===== src/rtl/noise_estimation_frame_stats.sv =====
// Frame noise estimator: single-pass per-block variance from running sum and
// sum-of-squares, reduced over a programmable number of blocks to either the
// floored mean of the block variances (sequential restoring divide) or the
// minimum block variance.
// BLOCK_SIZE must be a power of two and at least 2.
module noise_estimation_frame_stats #(
    parameter int DATA_WIDTH    = 8,
    parameter int BLOCK_SIZE    = 64,
    parameter int BLK_CNT_WIDTH = 16
) (
    input  logic                      clk,
    input  logic                      rst,
    input  logic                      start_of_frame,
    input  logic                      data_valid,
    input  logic [DATA_WIDTH-1:0]     data_in,
    input  logic [BLK_CNT_WIDTH-1:0]  blocks_per_frame,
    input  logic                      mode,
    output logic [2*DATA_WIDTH-1:0]   block_var,
    output logic                      block_var_valid,
    output logic [2*DATA_WIDTH-1:0]   estimated_noise,
    output logic                      estimated_noise_ready,
    output logic                      busy,
    output logic                      overrun
);

    localparam int W   = DATA_WIDTH;
    localparam int L   = $clog2(BLOCK_SIZE);
    localparam int B   = BLK_CNT_WIDTH;
    localparam int SW  = W + L;          // running sum width
    localparam int QW  = 2 * W + L;      // running sum-of-squares width
    localparam int VW  = 2 * W;          // variance width
    localparam int AW  = 2 * W + B;      // frame accumulator / dividend width
    localparam int PW  = 2 * W + 2 * L;  // width of N*Q and S*S
    localparam int DCW = $clog2(AW + 1); // divide step counter width

    typedef enum logic [1:0] {
        IDLE   = 2'd0,
        ACCUM  = 2'd1,
        DIVIDE = 2'd2,
        DONE   = 2'd3
    } state_t;

    state_t state, next_state;

    // Per-block accumulation state
    logic [SW-1:0]  sum_s;
    logic [QW-1:0]  sum_q;
    logic [L-1:0]   pix_cnt;

    // Per-frame control state
    logic [B-1:0]   blocks_lat;
    logic           mode_lat;
    logic [B-1:0]   blk_cnt;
    logic           fold_pending;   // block_var holds a variance of the live frame
    logic           fold_first;     // ... and it is the frame's first block
    logic           frame_end;      // ... and it is the frame's last block

    // Frame reduction and divider state
    logic [AW-1:0]  acc;
    logic [VW-1:0]  min_var;
    logic [AW-1:0]  quot;
    logic [B-1:0]   rem;
    logic [DCW-1:0] div_cnt;

    // Combinational helpers
    logic           accept_first;
    logic           accept;
    logic           drop;
    logic [L-1:0]   pix_cnt_eff;
    logic [SW-1:0]  s_eff, s_next;
    logic [QW-1:0]  q_eff, q_next;
    logic [VW-1:0]  pix_ext, pix_sq;
    logic [PW-1:0]  q_scaled, s_ext, s_sq, var_diff;
    logic [VW-1:0]  var_calc;
    logic [B-1:0]   blocks_new, blocks_eff, blk_eff;
    logic           last_pix, last_blk;
    logic           fold;
    logic [AW-1:0]  acc_sum;
    logic [VW-1:0]  min_next;
    logic [B:0]     div_shift, div_diff;
    logic           div_take;
    logic           div_last;
    logic           div_load;

    // Input qualification and single-pass variance arithmetic
    always_comb begin
        // NOTE: every signal assigned here gets a default first so no path can infer a latch.
        accept_first = data_valid && start_of_frame && (state == IDLE || state == ACCUM);
        accept       = accept_first || (data_valid && state == ACCUM && !frame_end);
        drop         = data_valid && (state == DIVIDE || state == DONE);

        // A start_of_frame pixel restarts everything from zero, aborting any frame in flight.
        pix_cnt_eff = accept_first ? '0 : pix_cnt;
        s_eff       = accept_first ? '0 : sum_s;
        q_eff       = accept_first ? '0 : sum_q;
        blk_eff     = accept_first ? '0 : blk_cnt;
        blocks_new  = (blocks_per_frame == '0) ? B'(1) : blocks_per_frame;
        blocks_eff  = accept_first ? blocks_new : blocks_lat;

        pix_ext  = {{W{1'b0}}, data_in};
        pix_sq   = pix_ext * pix_ext;
        s_next   = s_eff + {{L{1'b0}}, data_in};
        q_next   = q_eff + {{L{1'b0}}, pix_sq};

        // var = (N*Q - S*S) / N^2, exact and never negative since N*Q >= S*S.
        q_scaled = {q_next, {L{1'b0}}};
        s_ext    = {{(W + L){1'b0}}, s_next};
        s_sq     = s_ext * s_ext;
        var_diff = q_scaled - s_sq;
        var_calc = VW'(var_diff >> (2 * L));

        last_pix = accept && (pix_cnt_eff == L'(BLOCK_SIZE - 1));
        last_blk = (blk_eff == blocks_eff - B'(1));
    end

    // Frame reduction and divider step arithmetic
    always_comb begin
        fold     = fold_pending && !accept_first;
        acc_sum  = acc + {{B{1'b0}}, block_var};
        min_next = (fold_first || block_var < min_var) ? block_var : min_var;

        div_shift = {rem, quot[AW-1]};
        div_diff  = div_shift - {1'b0, blocks_lat};
        div_take  = !div_diff[B];
        div_last  = (div_cnt == DCW'(AW - 1));
        div_load  = (state == ACCUM) && (next_state == DIVIDE);
    end

    // State register
    always_ff @(posedge clk or posedge rst) begin
        // NOTE: sequential state uses non-blocking assignments so every flop samples pre-edge values.
        if (rst) state <= IDLE;
        else     state <= next_state;
    end

    // Next-state logic
    always_comb begin
        next_state = state;
        case (state)
            IDLE:   if (accept_first) next_state = ACCUM;
            ACCUM: begin
                if (accept_first)   next_state = ACCUM;
                else if (frame_end) next_state = mode_lat ? DONE : DIVIDE;
            end
            DIVIDE: if (div_last)     next_state = DONE;
            DONE:                     next_state = IDLE;
            default:                  next_state = IDLE;
        endcase
    end

    // Moore outputs of the FSM
    always_comb begin
        busy = (state == DIVIDE) || (state == DONE);
    end

    // Block accumulators and registered block variance
    always_ff @(posedge clk or posedge rst) begin
        if (rst) begin
            sum_s           <= '0;
            sum_q           <= '0;
            pix_cnt         <= '0;
            block_var       <= '0;
            block_var_valid <= 1'b0;
        end else begin
            block_var_valid <= last_pix;
            if (last_pix) begin
                block_var <= var_calc;
                sum_s     <= '0;
                sum_q     <= '0;
                pix_cnt   <= '0;
            end else if (accept) begin
                sum_s   <= s_next;
                sum_q   <= q_next;
                pix_cnt <= pix_cnt_eff + L'(1);
            end
        end
    end

    // Frame parameters and block counting
    always_ff @(posedge clk or posedge rst) begin
        if (rst) begin
            blocks_lat   <= '0;
            mode_lat     <= 1'b0;
            blk_cnt      <= '0;
            fold_pending <= 1'b0;
            fold_first   <= 1'b0;
            frame_end    <= 1'b0;
        end else begin
            fold_pending <= last_pix;
            frame_end    <= last_pix && last_blk;
            if (last_pix) fold_first <= (blk_eff == '0);
            if (accept_first) begin
                blocks_lat <= blocks_new;
                mode_lat   <= mode;
            end
            if (accept) begin
                if (last_pix) blk_cnt <= last_blk ? '0 : blk_eff + B'(1);
                else          blk_cnt <= blk_eff;
            end
        end
    end

    // Frame reduction: running sum of variances or running minimum
    always_ff @(posedge clk or posedge rst) begin
        if (rst) begin
            acc     <= '0;
            min_var <= '0;
        end else if (accept_first) begin
            acc     <= '0;
            min_var <= '0;
        end else if (fold) begin
            if (mode_lat) min_var <= min_next;
            else          acc     <= acc_sum;
        end
    end

    // Restoring divider: one quotient bit per cycle, MSB first
    always_ff @(posedge clk or posedge rst) begin
        if (rst) begin
            quot    <= '0;
            rem     <= '0;
            div_cnt <= '0;
        end else if (div_load) begin
            quot    <= acc_sum;
            rem     <= '0;
            div_cnt <= '0;
        end else if (state == DIVIDE) begin
            quot    <= {quot[AW-2:0], div_take};
            rem     <= div_take ? div_diff[B-1:0] : div_shift[B-1:0];
            div_cnt <= div_cnt + DCW'(1);
        end
    end

    // Result register, ready pulse and overrun pulse
    always_ff @(posedge clk or posedge rst) begin
        if (rst) begin
            estimated_noise       <= '0;
            estimated_noise_ready <= 1'b0;
            overrun               <= 1'b0;
        end else begin
            estimated_noise_ready <= (state == DONE);
            overrun               <= drop;
            if (state == DONE) estimated_noise <= mode_lat ? min_var : quot[VW-1:0];
        end
    end

endmodule


===== config.mk =====
export PLATFORM = asap7
export DESIGN_NAME = noise_estimation_frame_stats
export DESIGN_NICKNAME = d
export VERILOG_FILES = /design/src/rtl/noise_estimation_frame_stats.sv
export SDC_FILE = /design/constraint.sdc
export NUM_CORES = 1
export LEC_CHECK = 0
export BUFFER_PORTS_ARGS = -buffer_cell BUFx2_ASAP7_75t_R
export CORE_ASPECT_RATIO = 1.1
export CORE_UTILIZATION = 30
export CORNER = TC
export DETAILED_ROUTE_END_ITERATION = 16
export GPL_ROUTABILITY_DRIVEN = 0
export PLACE_DENSITY = 0.53
export SYNTH_ARGS = -nofsm -noshare
export SYNTH_HDL_FRONTEND = slang
export SYNTH_SLANG_ARGS = --single-unit

===== constraint.sdc =====
# times in ps, capacitances in fF
create_clock -name clk -period 2380 [get_ports clk]
set_clock_uncertainty 10 [all_clocks]
set_input_delay 476 -clock clk [delete_from_list [all_inputs] [get_ports clk]]
set_output_delay 476 -clock clk [all_outputs]
set_load 2 [all_outputs]

# Word level (Yosys, flattened, before mapping)
# Cells that the tools add are included.
[word_totals]
regBits = 216
inputBits = 29
out_inout_bits = 36
word_cells = 100
[classes]
addsub = 9
mul = 2
magnitude_cmp = 1
eq_ne = 8
muxes = 35
n_reduce_logical = 26
[op_table]
columns = ["operator", "count"]
rows = [
  ["16-bit two-way mux", 13],
  ["32-bit two-way mux", 5],
  ["22-bit two-way mux", 3],
  ["14-bit two-way mux", 3],
  ["32-bit by 16-bit adder with 32-bit output", 1],
  ["16-bit logical NOT", 2],
  ["6-bit two-way mux", 5],
  ["14-bit by 14-bit multiplier with 28-bit output", 1],
  ["28-bit subtractor", 1],
  ["22-bit by 16-bit adder with 22-bit output", 1],
  ["17-bit by 16-bit subtractor with 17-bit output", 1],
  ["16-bit by 1-bit adder with 16-bit output (second input constant)", 1],
  ["16-bit == test", 1],
  ["16-bit less-than comparator", 1],
  ["8-bit by 8-bit multiplier with 16-bit output", 1],
  ["16-bit by 1-bit subtractor with 16-bit output (second input constant)", 1],
  ["14-bit by 8-bit adder with 14-bit output", 1],
  ["6-bit by 1-bit adder with 6-bit output (second input constant)", 2],
  ["2-bit nonzero test", 5],
  ["1-bit logical AND", 9],
  ["2-bit two-way mux", 4],
  ["2-bit case mux with 4 select lines", 1],
  ["2-bit == test (second input constant)", 3],
  ["6-bit by 5-bit == test with 1-bit output (second input constant)", 1],
  ["other kinds (9)", 14],
]

# Depth between registers and ports, before layout
# Gate-level depths: netlist of run 1.
[logic_depth]
word_depth = 8
ltp_mapped = 45

# Least setup slack after synthesis of run 1
# OpenSTA, ideal clock, no wires.
[synth_path]
path_type = "input to register"
start = "input port data_valid"
end = "register block_var[14]"
setup_ps = 8.5
arrival_time_ps = 1884.2
path_slack_ps = 477.3
stages = 44
n_path_buf = 8
cell_sequence = "NAND3x1 -> BUFx2 -> BUFx2 -> BUFx2 -> BUFx2 -> BUFx2 -> BUFx2 -> BUFx2 -> BUFx2 -> AND2x2 -> FAx1 -> INVx1 -> AND2x2 -> FAx1 -> OR3x1 -> INVx1 -> FAx1 -> MAJx2 -> [8 not listed] -> AO21x1 -> OA21x2 -> XNOR2x2 -> OR3x1 -> NAND2x1 -> FAx1 -> INVx1 -> FAx1 -> XOR2x2 -> XOR2x2 -> AND2x2 -> AND4x1 -> AO21x1 -> AOI21x1 -> OAI21x1 -> AND5x1 -> OR4x1 -> OA211x2"
[synth_via]
elab_chain_cells = 6
word_cells_on_any_way = 14
[synth_rtl]
columns = ["element", "line_no", "source"]
rows = [
  ["start, declared", "14", "input logic data_valid,"],
  ["1-bit logical AND (2 in a row)", "88", "accept_first = data_valid && start_of_frame && (state == IDLE || state == ACCUM);"],
  ["14-bit two-way mux", "94", "s_eff = accept_first ? '0 : sum_s;"],
  ["14-bit by 8-bit adder with 14-bit output", "102", "s_next = s_eff + {{L{1'b0}}, data_in};"],
  ["14-bit by 14-bit multiplier with 28-bit output", "108", "s_sq = s_ext * s_ext;"],
  ["28-bit subtractor", "109", "var_diff = q_scaled - s_sq;"],
  ["end signal, assigned", "167", "block_var <= var_calc;"],
  ["end, declared", "18", "output logic [2*DATA_WIDTH-1:0] block_var,"],
]
# Several ways; a longest one is shown, not always the timed one.
# A chain may end at the register's enable or synchronous reset.

# Final worst setup path of run 1
# Ends and elaborated chain as after synthesis.

==> results of run 1 <==
==> Yosys cell counts, types with 5 or more instances <==
cell type,instances
INVx1,404
DFFASRHQNx1,216
AO21x1,195
XNOR2x2,193
NAND2x1,166
AND2x2,151
FAx1,149
BUFx2,117
NOR2x1,96
OA21x2,83
XOR2x2,72
OR2x2,71
MAJx2,68
OA211x2,68
AND3x1,62
OR3x1,58
OAI22x1,53
OR4x1,32
AND4x1,27
AO32x1,26
OAI21x1,26
AOI21x1,25
AO22x1,14
OA22x2,10
AO221x1,8
AO31x2,8
AND5x1,7
OR5x1,7
AOI22x1,6
AOI211x1,5
==> per-stage QoR <==
step	std cells	hold WS, ps	setup WS (ps)
global route	2949	48.4	623
finish	2949	47.1	671
floorplan	2660	45.1	477
CTS	2949	47.3	683
detailed placement	2925	47.5	596
global placement	2925	46.9	601
==> state kept, by name, indices dropped and copies added, names as in the netlist, 14 cells and up <==
register / flops
acc: 32
blk_cnt: 16
block_var: 16
blocks_lat: 16
estimated_noise: 16
min_var: 16
quot: 32
rem: 16
sum_q: 22
sum_s: 14
==> layer usage <==
metal	GRT usage (%)	up-vias	share of wire, %
M7	0	-	0
M6	0	0	0
M5	0.805	0	1.5
M4	0.793	78	4.8
M3	14.8	649	52
M2	16.1	12400	41
M1	-	7817	-
==> cell families after synthesis <==
kind of cell	Yosys count	synth area share, %
fa+ha+maj	217	12.6
buf+inv	526	8.53
flops	216	26.2
other cells	1	0.0140
xor+xnor	265	13.6
simple gates	683	19.7
compound gates	537	19.3
==> final cells by class <==
class                           count  area, um^2  share of cell area (%)
Multi-Input combinational cell   1702         204                    61.1
Sequential cell                   216        81.9                    24.6
Inverter                          405        17.8                    5.34
Tie cell                          216        9.45                    2.84
Tap cell                          311        9.07                    2.72
Timing Repair Buffer               75        5.74                    1.72
Clock buffer                       20        5.00                    1.50
Clock inverter                      4       0.598                   0.179
==> final timing paths <==
path | cells past startpoint | end | slack, ps | from
setup / recovery | 37 | block_var[14] | 671 | data_valid
hold / removal | 1 | acc[1] | 47 | acc[1]
setup reg to reg | 26 | block_var[15] | 959 | state[1]
hold reg to reg | 1 | acc[1] | 47 | acc[1]
max in group asynchronous | 4 | block_var[5] | 1685 | rst
min in group asynchronous | 2 | rem[10] | 407 | rst
==> critical path: cells and delay by family <==
| family | cells | cell delay, ps |
|---|---|---|
| adders and majority gates | 10 | 466 |
| and+or+nand+nor | 11 | 380 |
| AOI/OAI and AO/OA | 9 | 217 |
| xor gates and xnor gates | 3 | 128 |
| buffers and inverters | 4 | 86 |
==> metrics.md, run 1 <==
| Metric | Value |
|---|---|
| Status | `complete, no violations` |
| Post-layout util | `32.4%` |
| CP max-delay cell | `FAx1` |
| Initial Util | `30.4%` |
| Commonest non-fill, non-tap cell in the layout | `INVx1` |
| Die area | `1170 um^2` |
| Ports | `65` |
| Crit path capture type | `register` |
| Vias in the first global route | `19200` |
| Synth cell types | `41` |
| Setup CP Type | `primary input to register` |
| Clk Latency, worst-skew pair | `87 ps` |
| Residual DRC | `0` |
| Total number of vias | `20900` |
| Final period utilization | `71.8%` |
| Antenna-violating nets left | `0` |
| Nets | `2809` |
| Share of the synthesized area in the top cell type | `26.2%` |
| Clock slew at reported path FFs | `17 ps` |
| Detailed-routing wirelength on M2 | `2740 um` |
| M4 wire len | `319 um` |
| Yosys reg bits | `216` |
| Sequential cell area fraction in the yosys report | `26.2%` |
| # port buffers | `64` |
| Maximum clock rate | `585 MHz` |
| Iteration-0 DRC Markers | `436` |
| Final instance area | `333 um^2` |
| Post_cts resized | `0` |
| Final setup TNS | `0 ps` |
| Commonest cells after routing, fill and taps aside | `INVx1, DFFASRHQNx1, TIEHIx1, AO21x1, XNOR2x2` |
| Hold Path Class | `register to register` |
| CTS root buffer | `BUFx8` |
| RSZ-0062 raised after global routing | `false` |
| DR vias/cell | `7.10` |
| Area contributors post-synth | `DFFASRHQNx1, XNOR2x2, FAx1` |
| Filler cell count | `5099` |
| Tmin final | `1709 ps` |
| First drt pass iteration count | `4` |
| Slew @ Worst Pin | `284 ps` |
| Cell count after synthesis | `2445` |
| Routed wire per std cell | `2.25 um` |
| Crit path max fanout | `15` |
| Slowest stage delay, CP | `117 ps` |
| First-pass GRT wire length | `10300 um` |
| Largest net degree at the start of global routing | `109` |
| Fin. Hold Viols | `0` |
| CTS buffer count | `15` |
| FP Rows | `124` |
| Synth Warn # | `1` |
| Post-DP HPWL | `4990 um` |
| H-Tree Depth | `1` |
| CP required | `2446 ps` |
| Ys async rst share | `100%` |
| M3 wire length | `3480 um` |
| CORE AREA | `1030 um^2` |
| Vert. Die Dim | `35.8 um` |
| Total GRT Usage | `6.75%` |
| Routed WL | `6630 um` |
| Post-DP Area | `327 um^2` |
| Primary FF master, synth | `DFFASRHQNx1` |
| Max Root-Sink Buffers | `3` |
| Synthesized area | `312 um^2` |
| Slew Limit Fails | `0` |
| Setup bufs post-CTS | `0` |
| Max-Slew Margin vs Limit | `11.1%` |
| Hold Buf Count CTS | `0` |
| Ant. Diodes | `0` |
| Share of cells above drive strength 1 | `31.7%` |
| Maximum Capacitance Violations | `0` |
| Mean Syn Cell Area | `0.128 um^2` |
| Crit path DAT | `1775 ps` |
| CTS tree | `built` |
| Synth area leader | `DFFASRHQNx1` |
| CP startpoint kind | `primary input` |
| Final setup viols | `0` |
| Num Clock Sinks | `216` |
| Remaining Overflow, GRT | `0` |
| Die X | `32.8 um` |
| Syn-to-layout area delta | `6.73%` |
Power of run 1 is left out: the tool's default activity adds up to more than one toggle a clock period on the data nets, which glitch-free logic cannot reach.
==> inputs of run 2 (changes only) <==
--- a/config.mk
+++ b/config.mk
@@ -11,7 +11,7 @@
 export CORNER = TC
 export DETAILED_ROUTE_END_ITERATION = 16
 export GPL_ROUTABILITY_DRIVEN = 0
-export PLACE_DENSITY = 0.53
+export PLACE_DENSITY = 0.54
 export SYNTH_ARGS = -nofsm -noshare
 export SYNTH_HDL_FRONTEND = slang
 export SYNTH_SLANG_ARGS = --single-unit
==> constraint.sdc (replaced) <==
# times in ps, capacitances in fF
create_clock -name clk -period 1470 [get_ports clk]
set_clock_uncertainty 10 [all_clocks]
set_input_delay 294 -clock clk [delete_from_list [all_inputs] [get_ports clk]]
set_output_delay 294 -clock clk [all_outputs]
set_load 2 [all_outputs]
==> run 2 against run 1 <==
  * Final cell count up 2.6%
  * Count of clock-buffer cells in the layout unchanged
  * Utilization up 0.74 points
  * Worst setup slack worse by 610 ps
==> metrics.md, run 2 (synthesis gave the netlist of run 1 again) <==
| Metric | Value |
|---|---|
| Status | `complete, no violations` |
| H-Tree Depth | `1` |
| Crit path capture type | `register` |
| Residual DRC | `0` |
| CP max-delay cell | `FAx1` |
| Die X | `32.8 um` |
| Fin Hold WS | `47.1 ps` |
| CP startpoint kind | `primary input` |
| First drt pass iteration count | `6` |
| Slew @ Worst Pin | `306 ps` |
| Tmin final | `1405 ps` |
| RSZ-0062 raised after global routing | `false` |
| Crit path max fanout | `5` |
| # port buffers | `64` |
| Die area | `1170 um^2` |
| Fin. Hold Viols | `0` |
| DR vias/cell | `7.07` |
| Routed wire per std cell | `2.22 um` |
| Remaining Overflow, GRT | `0` |
| Post-DP HPWL | `5150 um` |
| Post_cts resized | `0` |
| Slowest stage delay, CP | `91 ps` |
| CTS buffer count | `15` |
| First-pass GRT wire length | `10500 um` |
| Antenna-violating nets left | `0` |
| FP Rows | `124` |
| Iteration-0 DRC Markers | `509` |
| Maximum Capacitance Violations | `0` |
| Crit path DAT | `1452 ps` |
| Setup CP Type | `primary input to register` |
| Total number of vias | `21400` |
| CORE AREA | `1030 um^2` |
| Total GRT Usage | `6.84%` |
| CP dominant cell by count | `FAx1` |
| Regs by FF count | `acc x32, quot x32, sum_q x22` |
| Final setup TNS | `0 ps` |
| Nets | `2885` |
| Syn-to-layout area delta | `9.17%` |
| Max Root-Sink Buffers | `3` |
| Final setup viols | `0` |
| CP required | `1517 ps` |
| CTS root buffer | `BUFx8` |
| Largest net degree at the start of global routing | `127` |
| Hold Path Class | `register to register` |
| Slew Limit Fails | `0` |
| Commonest cells after routing, fill and taps aside | `INVx1, DFFASRHQNx1, TIEHIx1, AO21x1, XNOR2x2` |
| Final period utilization | `95.6%` |
| Routed WL | `6710 um` |
| Vert. Die Dim | `35.8 um` |
| Clock slew at reported path FFs | `18 ps` |
| Ports | `65` |
| Initial Util | `30.4%` |
| Max-Slew Margin vs Limit | `4.47%` |
| CTS tree | `built` |
| Clk Latency, worst-skew pair | `86 ps` |
| Maximum clock rate | `712 MHz` |
| Vias in the first global route | `19600` |
| Setup bufs post-CTS | `0` |
| Share of cells above drive strength 1 | `33.7%` |
| Num Clock Sinks | `216` |
| Ant. Diodes | `0` |
| Hold Buf Count CTS | `0` |
| Commonest non-fill, non-tap cell in the layout | `INVx1` |
-- run 2: final cells by class --
type,instances,area (um^2)
clock buffer,20,5.10
multi-input combinational,1702,204
fill,5031,686
timing repair buffer,151,12.8
tap,311,9.07
tie,216,9.45
clock inverter,5,0.700
sequential,216,81.9
inverter,405,17.8
-- run 2: layer usage --
metal,GRT usage [%],vias up,share of wire [%],wire length (um)
M3,14.9,761,52,3510
M7,0,-,0,0
M6,0,0,0,0
M2,16.4,12600,41,2730
M4,0.763,84,5.3,358
M1,-,7971,-,-
M5,0.877,0,1.6,109
-- run 2: path summary, 6_finish.rpt --
check | from | end | slack, ps | depth (start not counted)
max in group asynchronous | rst | estimated_noise_ready | 948 | 4
min in group asynchronous | rst | rem[10] | 214 | 2
min | sum_q[11] | sum_q[11] | 47 | 1
max | data_in[1] | block_var[15] | 65 | 34
min reg2reg | sum_q[11] | sum_q[11] | 47 | 1
max reg2reg | state[1] | block_var[15] | 191 | 35
-- run 2: critical path: cells and delay by family --
| family | cells | cell delay (ps) |
|---|---|---|
| adders and majority gates | 10 | 486 |
| xor gates and xnor gates | 6 | 227 |
| AOI/OAI and AO/OA | 8 | 192 |
| and+or+nand+nor | 5 | 148 |
| buffers and inverters | 5 | 99 |
-- run 2: stage by stage --
stage               utilization (%)  setup slack (ps)  instances  instance area, um^2
finish                         33.2              64.9       3026                  341
global route                   33.2              13.7       3026                  341
CTS                            33.2              64.3       3026                  341
detailed placement             32.6             -22.2       3001                  335
global placement               32.6             -21.0       3001                  335
floorplan                         -              -104       2660                  324
Power of run 2 is left out for the same reason.
==> inputs of run 3 (changes only) <==
--- a/config.mk
+++ b/config.mk
@@ -11,7 +11,7 @@
 export CORNER = TC
 export DETAILED_ROUTE_END_ITERATION = 16
 export GPL_ROUTABILITY_DRIVEN = 0
-export PLACE_DENSITY = 0.54
+export PLACE_DENSITY = 0.53
 export SYNTH_ARGS = -nofsm -noshare
 export SYNTH_HDL_FRONTEND = slang
 export SYNTH_SLANG_ARGS = --single-unit
==> constraint.sdc (replaced) <==
# times in ps, capacitances in fF
create_clock -name clk -period 1540 [get_ports clk]
set_clock_uncertainty 10 [all_clocks]
set_input_delay 308 -clock clk [delete_from_list [all_inputs] [get_ports clk]]
set_output_delay 308 -clock clk [all_outputs]
set_load 2 [all_outputs]
==> run 3 against run 2 <==
  * Via count is 1.7% lower
  * Register-to-register slack better by 25 ps
  * Critical path depth up 2
  * Worst setup slack worse by 12 ps
  * Routed wire length shrank 0.16%
  * Sequential cell count is the same
  * Utilization shrank 0.45 points
  * Critical path type unchanged
  * Largest cell class unchanged
==> metrics.md, run 3 (synthesis gave the netlist of run 1 again) <==
| Metric | Value |
|---|---|
| Die X | `32.8 um` |
| Ports | `65` |
| Vias in the first global route | `19200` |
| Final period utilization | `96.6%` |
| # port buffers | `64` |
| Max Root-Sink Buffers | `3` |
| Commonest cells after routing, fill and taps aside | `INVx1, DFFASRHQNx1, TIEHIx1, AO21x1, XNOR2x2` |
| Tmin final | `1487 ps` |
| Final setup TNS | `0 ps` |
| CP required | `1592 ps` |
| Vert. Die Dim | `35.8 um` |
| Setup bufs post-CTS | `0` |
| Post_cts resized | `0` |
| Commonest non-fill, non-tap cell in the layout | `INVx1` |
| Max-Slew Margin vs Limit | `20.5%` |
| WHS Endpoint | `sum_q[11]` |
| Remaining Overflow, GRT | `0` |
| Die area | `1170 um^2` |
| Critical R2R Capture | `block_var[14]` |
| Clk Latency, worst-skew pair | `85 ps` |
| CORE AREA | `1030 um^2` |
| First drt pass iteration count | `4` |
| Share of cells above drive strength 1 | `32.4%` |
| Setup CP Type | `primary input to register` |
| Crit path DAT | `1539 ps` |
| M4 usage in global routing | `0.741%` |
| CTS root buffer | `BUFx8` |
| First-pass GRT wire length | `10400 um` |
| Crit path capture type | `register` |
| Register area | `81.9 um^2` |
| Hold Startpoint | `sum_q[11]` |
| Post-DP HPWL | `5190 um` |
| Syn-to-layout area delta | `7.71%` |
| Maximum clock rate | `672 MHz` |
| Hold Buf Count CTS | `0` |
| Regs by FF count | `acc x32, quot x32, sum_q x22` |
| M2 GRT Util | `16.7%` |
| Crit path launch | `start_of_frame` |
| Clock slew at reported path FFs | `16 ps` |
| Busiest grt layer | `M2` |
| CP max-delay cell | `FAx1` |
| CP startpoint kind | `primary input` |
| FP Rows | `124` |
| Largest net degree at the start of global routing | `87` |
| Total GRT Usage | `6.80%` |
| WHS Path Cells | `1` |
| RSZ-0062 raised after global routing | `false` |
| CTS buffer count | `15` |
| Reg-to-reg critical path startpoint | `state[1]` |
| DR vias/cell | `7.07` |
| Ant. Diodes | `0` |
| Total number of vias | `21100` |
| Fin. Hold Viols | `0` |
| Slew @ Worst Pin | `254 ps` |
| Slew Limit Fails | `0` |
| Routed WL | `6700 um` |
| H-Tree Depth | `1` |
| Filler cell count | `4987` |
| Reg2reg setup slack | `216 ps` |
| Routed wire per std cell | `2.25 um` |
| Residual DRC | `0` |
| Slowest stage delay, CP | `116 ps` |
| M3 Usage GRT | `14.5%` |
| Final setup viols | `0` |
| Crit path max fanout | `6` |
| Status | `complete, no violations` |
| Num Clock Sinks | `216` |
| Iteration-0 DRC Markers | `432` |
| Multi-input combinational cell area | `204 um^2` |
| Nets | `2836` |
| Maximum Capacitance Violations | `0` |
| CTS tree | `built` |
| Hold Path Class | `register to register` |
| R2R depth | `35` |
| Antenna-violating nets left | `0` |
| Initial Util | `30.4%` |
## run 3: changes by cell type in the layout (fill, tap and decap cells not counted)
cell / previous run / this run
BUFx3: 79 / 34
CKINVDCx6p67: 0 / 1
INVx5: 1 / 0
BUFx10: 3 / 4
INVx4: 3 / 2
NOR2x2: 2 / 0
NOR2x1: 94 / 96
BUFx6f: 7 / 4
INVx3: 1 / 2
BUFx8: 4 / 3
CKINVDCx10: 1 / 0
## run 3: worst max-delay path by stage
stage | to | slack, ps | cells after the start
after floorplan | block_var[14] | -49 | 44
after global placement | block_var[14] | -28 | 37
after detailed placement | block_var[14] | -30 | 37
after CTS | block_var[14] | 59 | 36
after global routing | block_var[14] | 12 | 36
final | block_var[14] | 53 | 36
## run 3: worst max-delay path: cells and delay by family
kind,cells,cell delay (ps)
compound gates,9,193
simple gates,9,259
xor+xnor,5,210
buf+inv,3,68
fa+ha+maj,10,493
## run 3: metal layers
metal | wire length [um] | vias up | share of wire [%]
M6 | 0 | 0 | 0
M1 | - | 7873 | -
M7 | 0 | - | 0
M3 | 3440 | 684 | 51
M2 | 2830 | 12400 | 42
M5 | 109 | 0 | 1.6
M4 | 315 | 80 | 4.7
## run 3: cell type report
class                   instances  area share (%)
tie cells                     216            2.81
flip-flops and latches        216            24.4
clock buffers                  21            1.59
multi-input cells            1702            60.6
inverters                     405            5.29
repair buffers                102            2.45
clock inverters                 4           0.174
well taps                     311            2.70
## run 3: metrics by stage
stage               cell area, um^2  utilization (%)  worst slack (ps)  hold WS [ps]  instances
floorplan                       324                -             -48.9          45.1       2660
global placement                330             32.2             -28.1          46.8       2952
detailed placement              330             32.2             -29.9          47.7       2952
CTS                             336             32.7              58.7          47.2       2977
global route                    336             32.7              11.9          48.8       2977
finish                          336             32.7              52.6          46.5       2977
Power of run 3 is left out for the same reason.
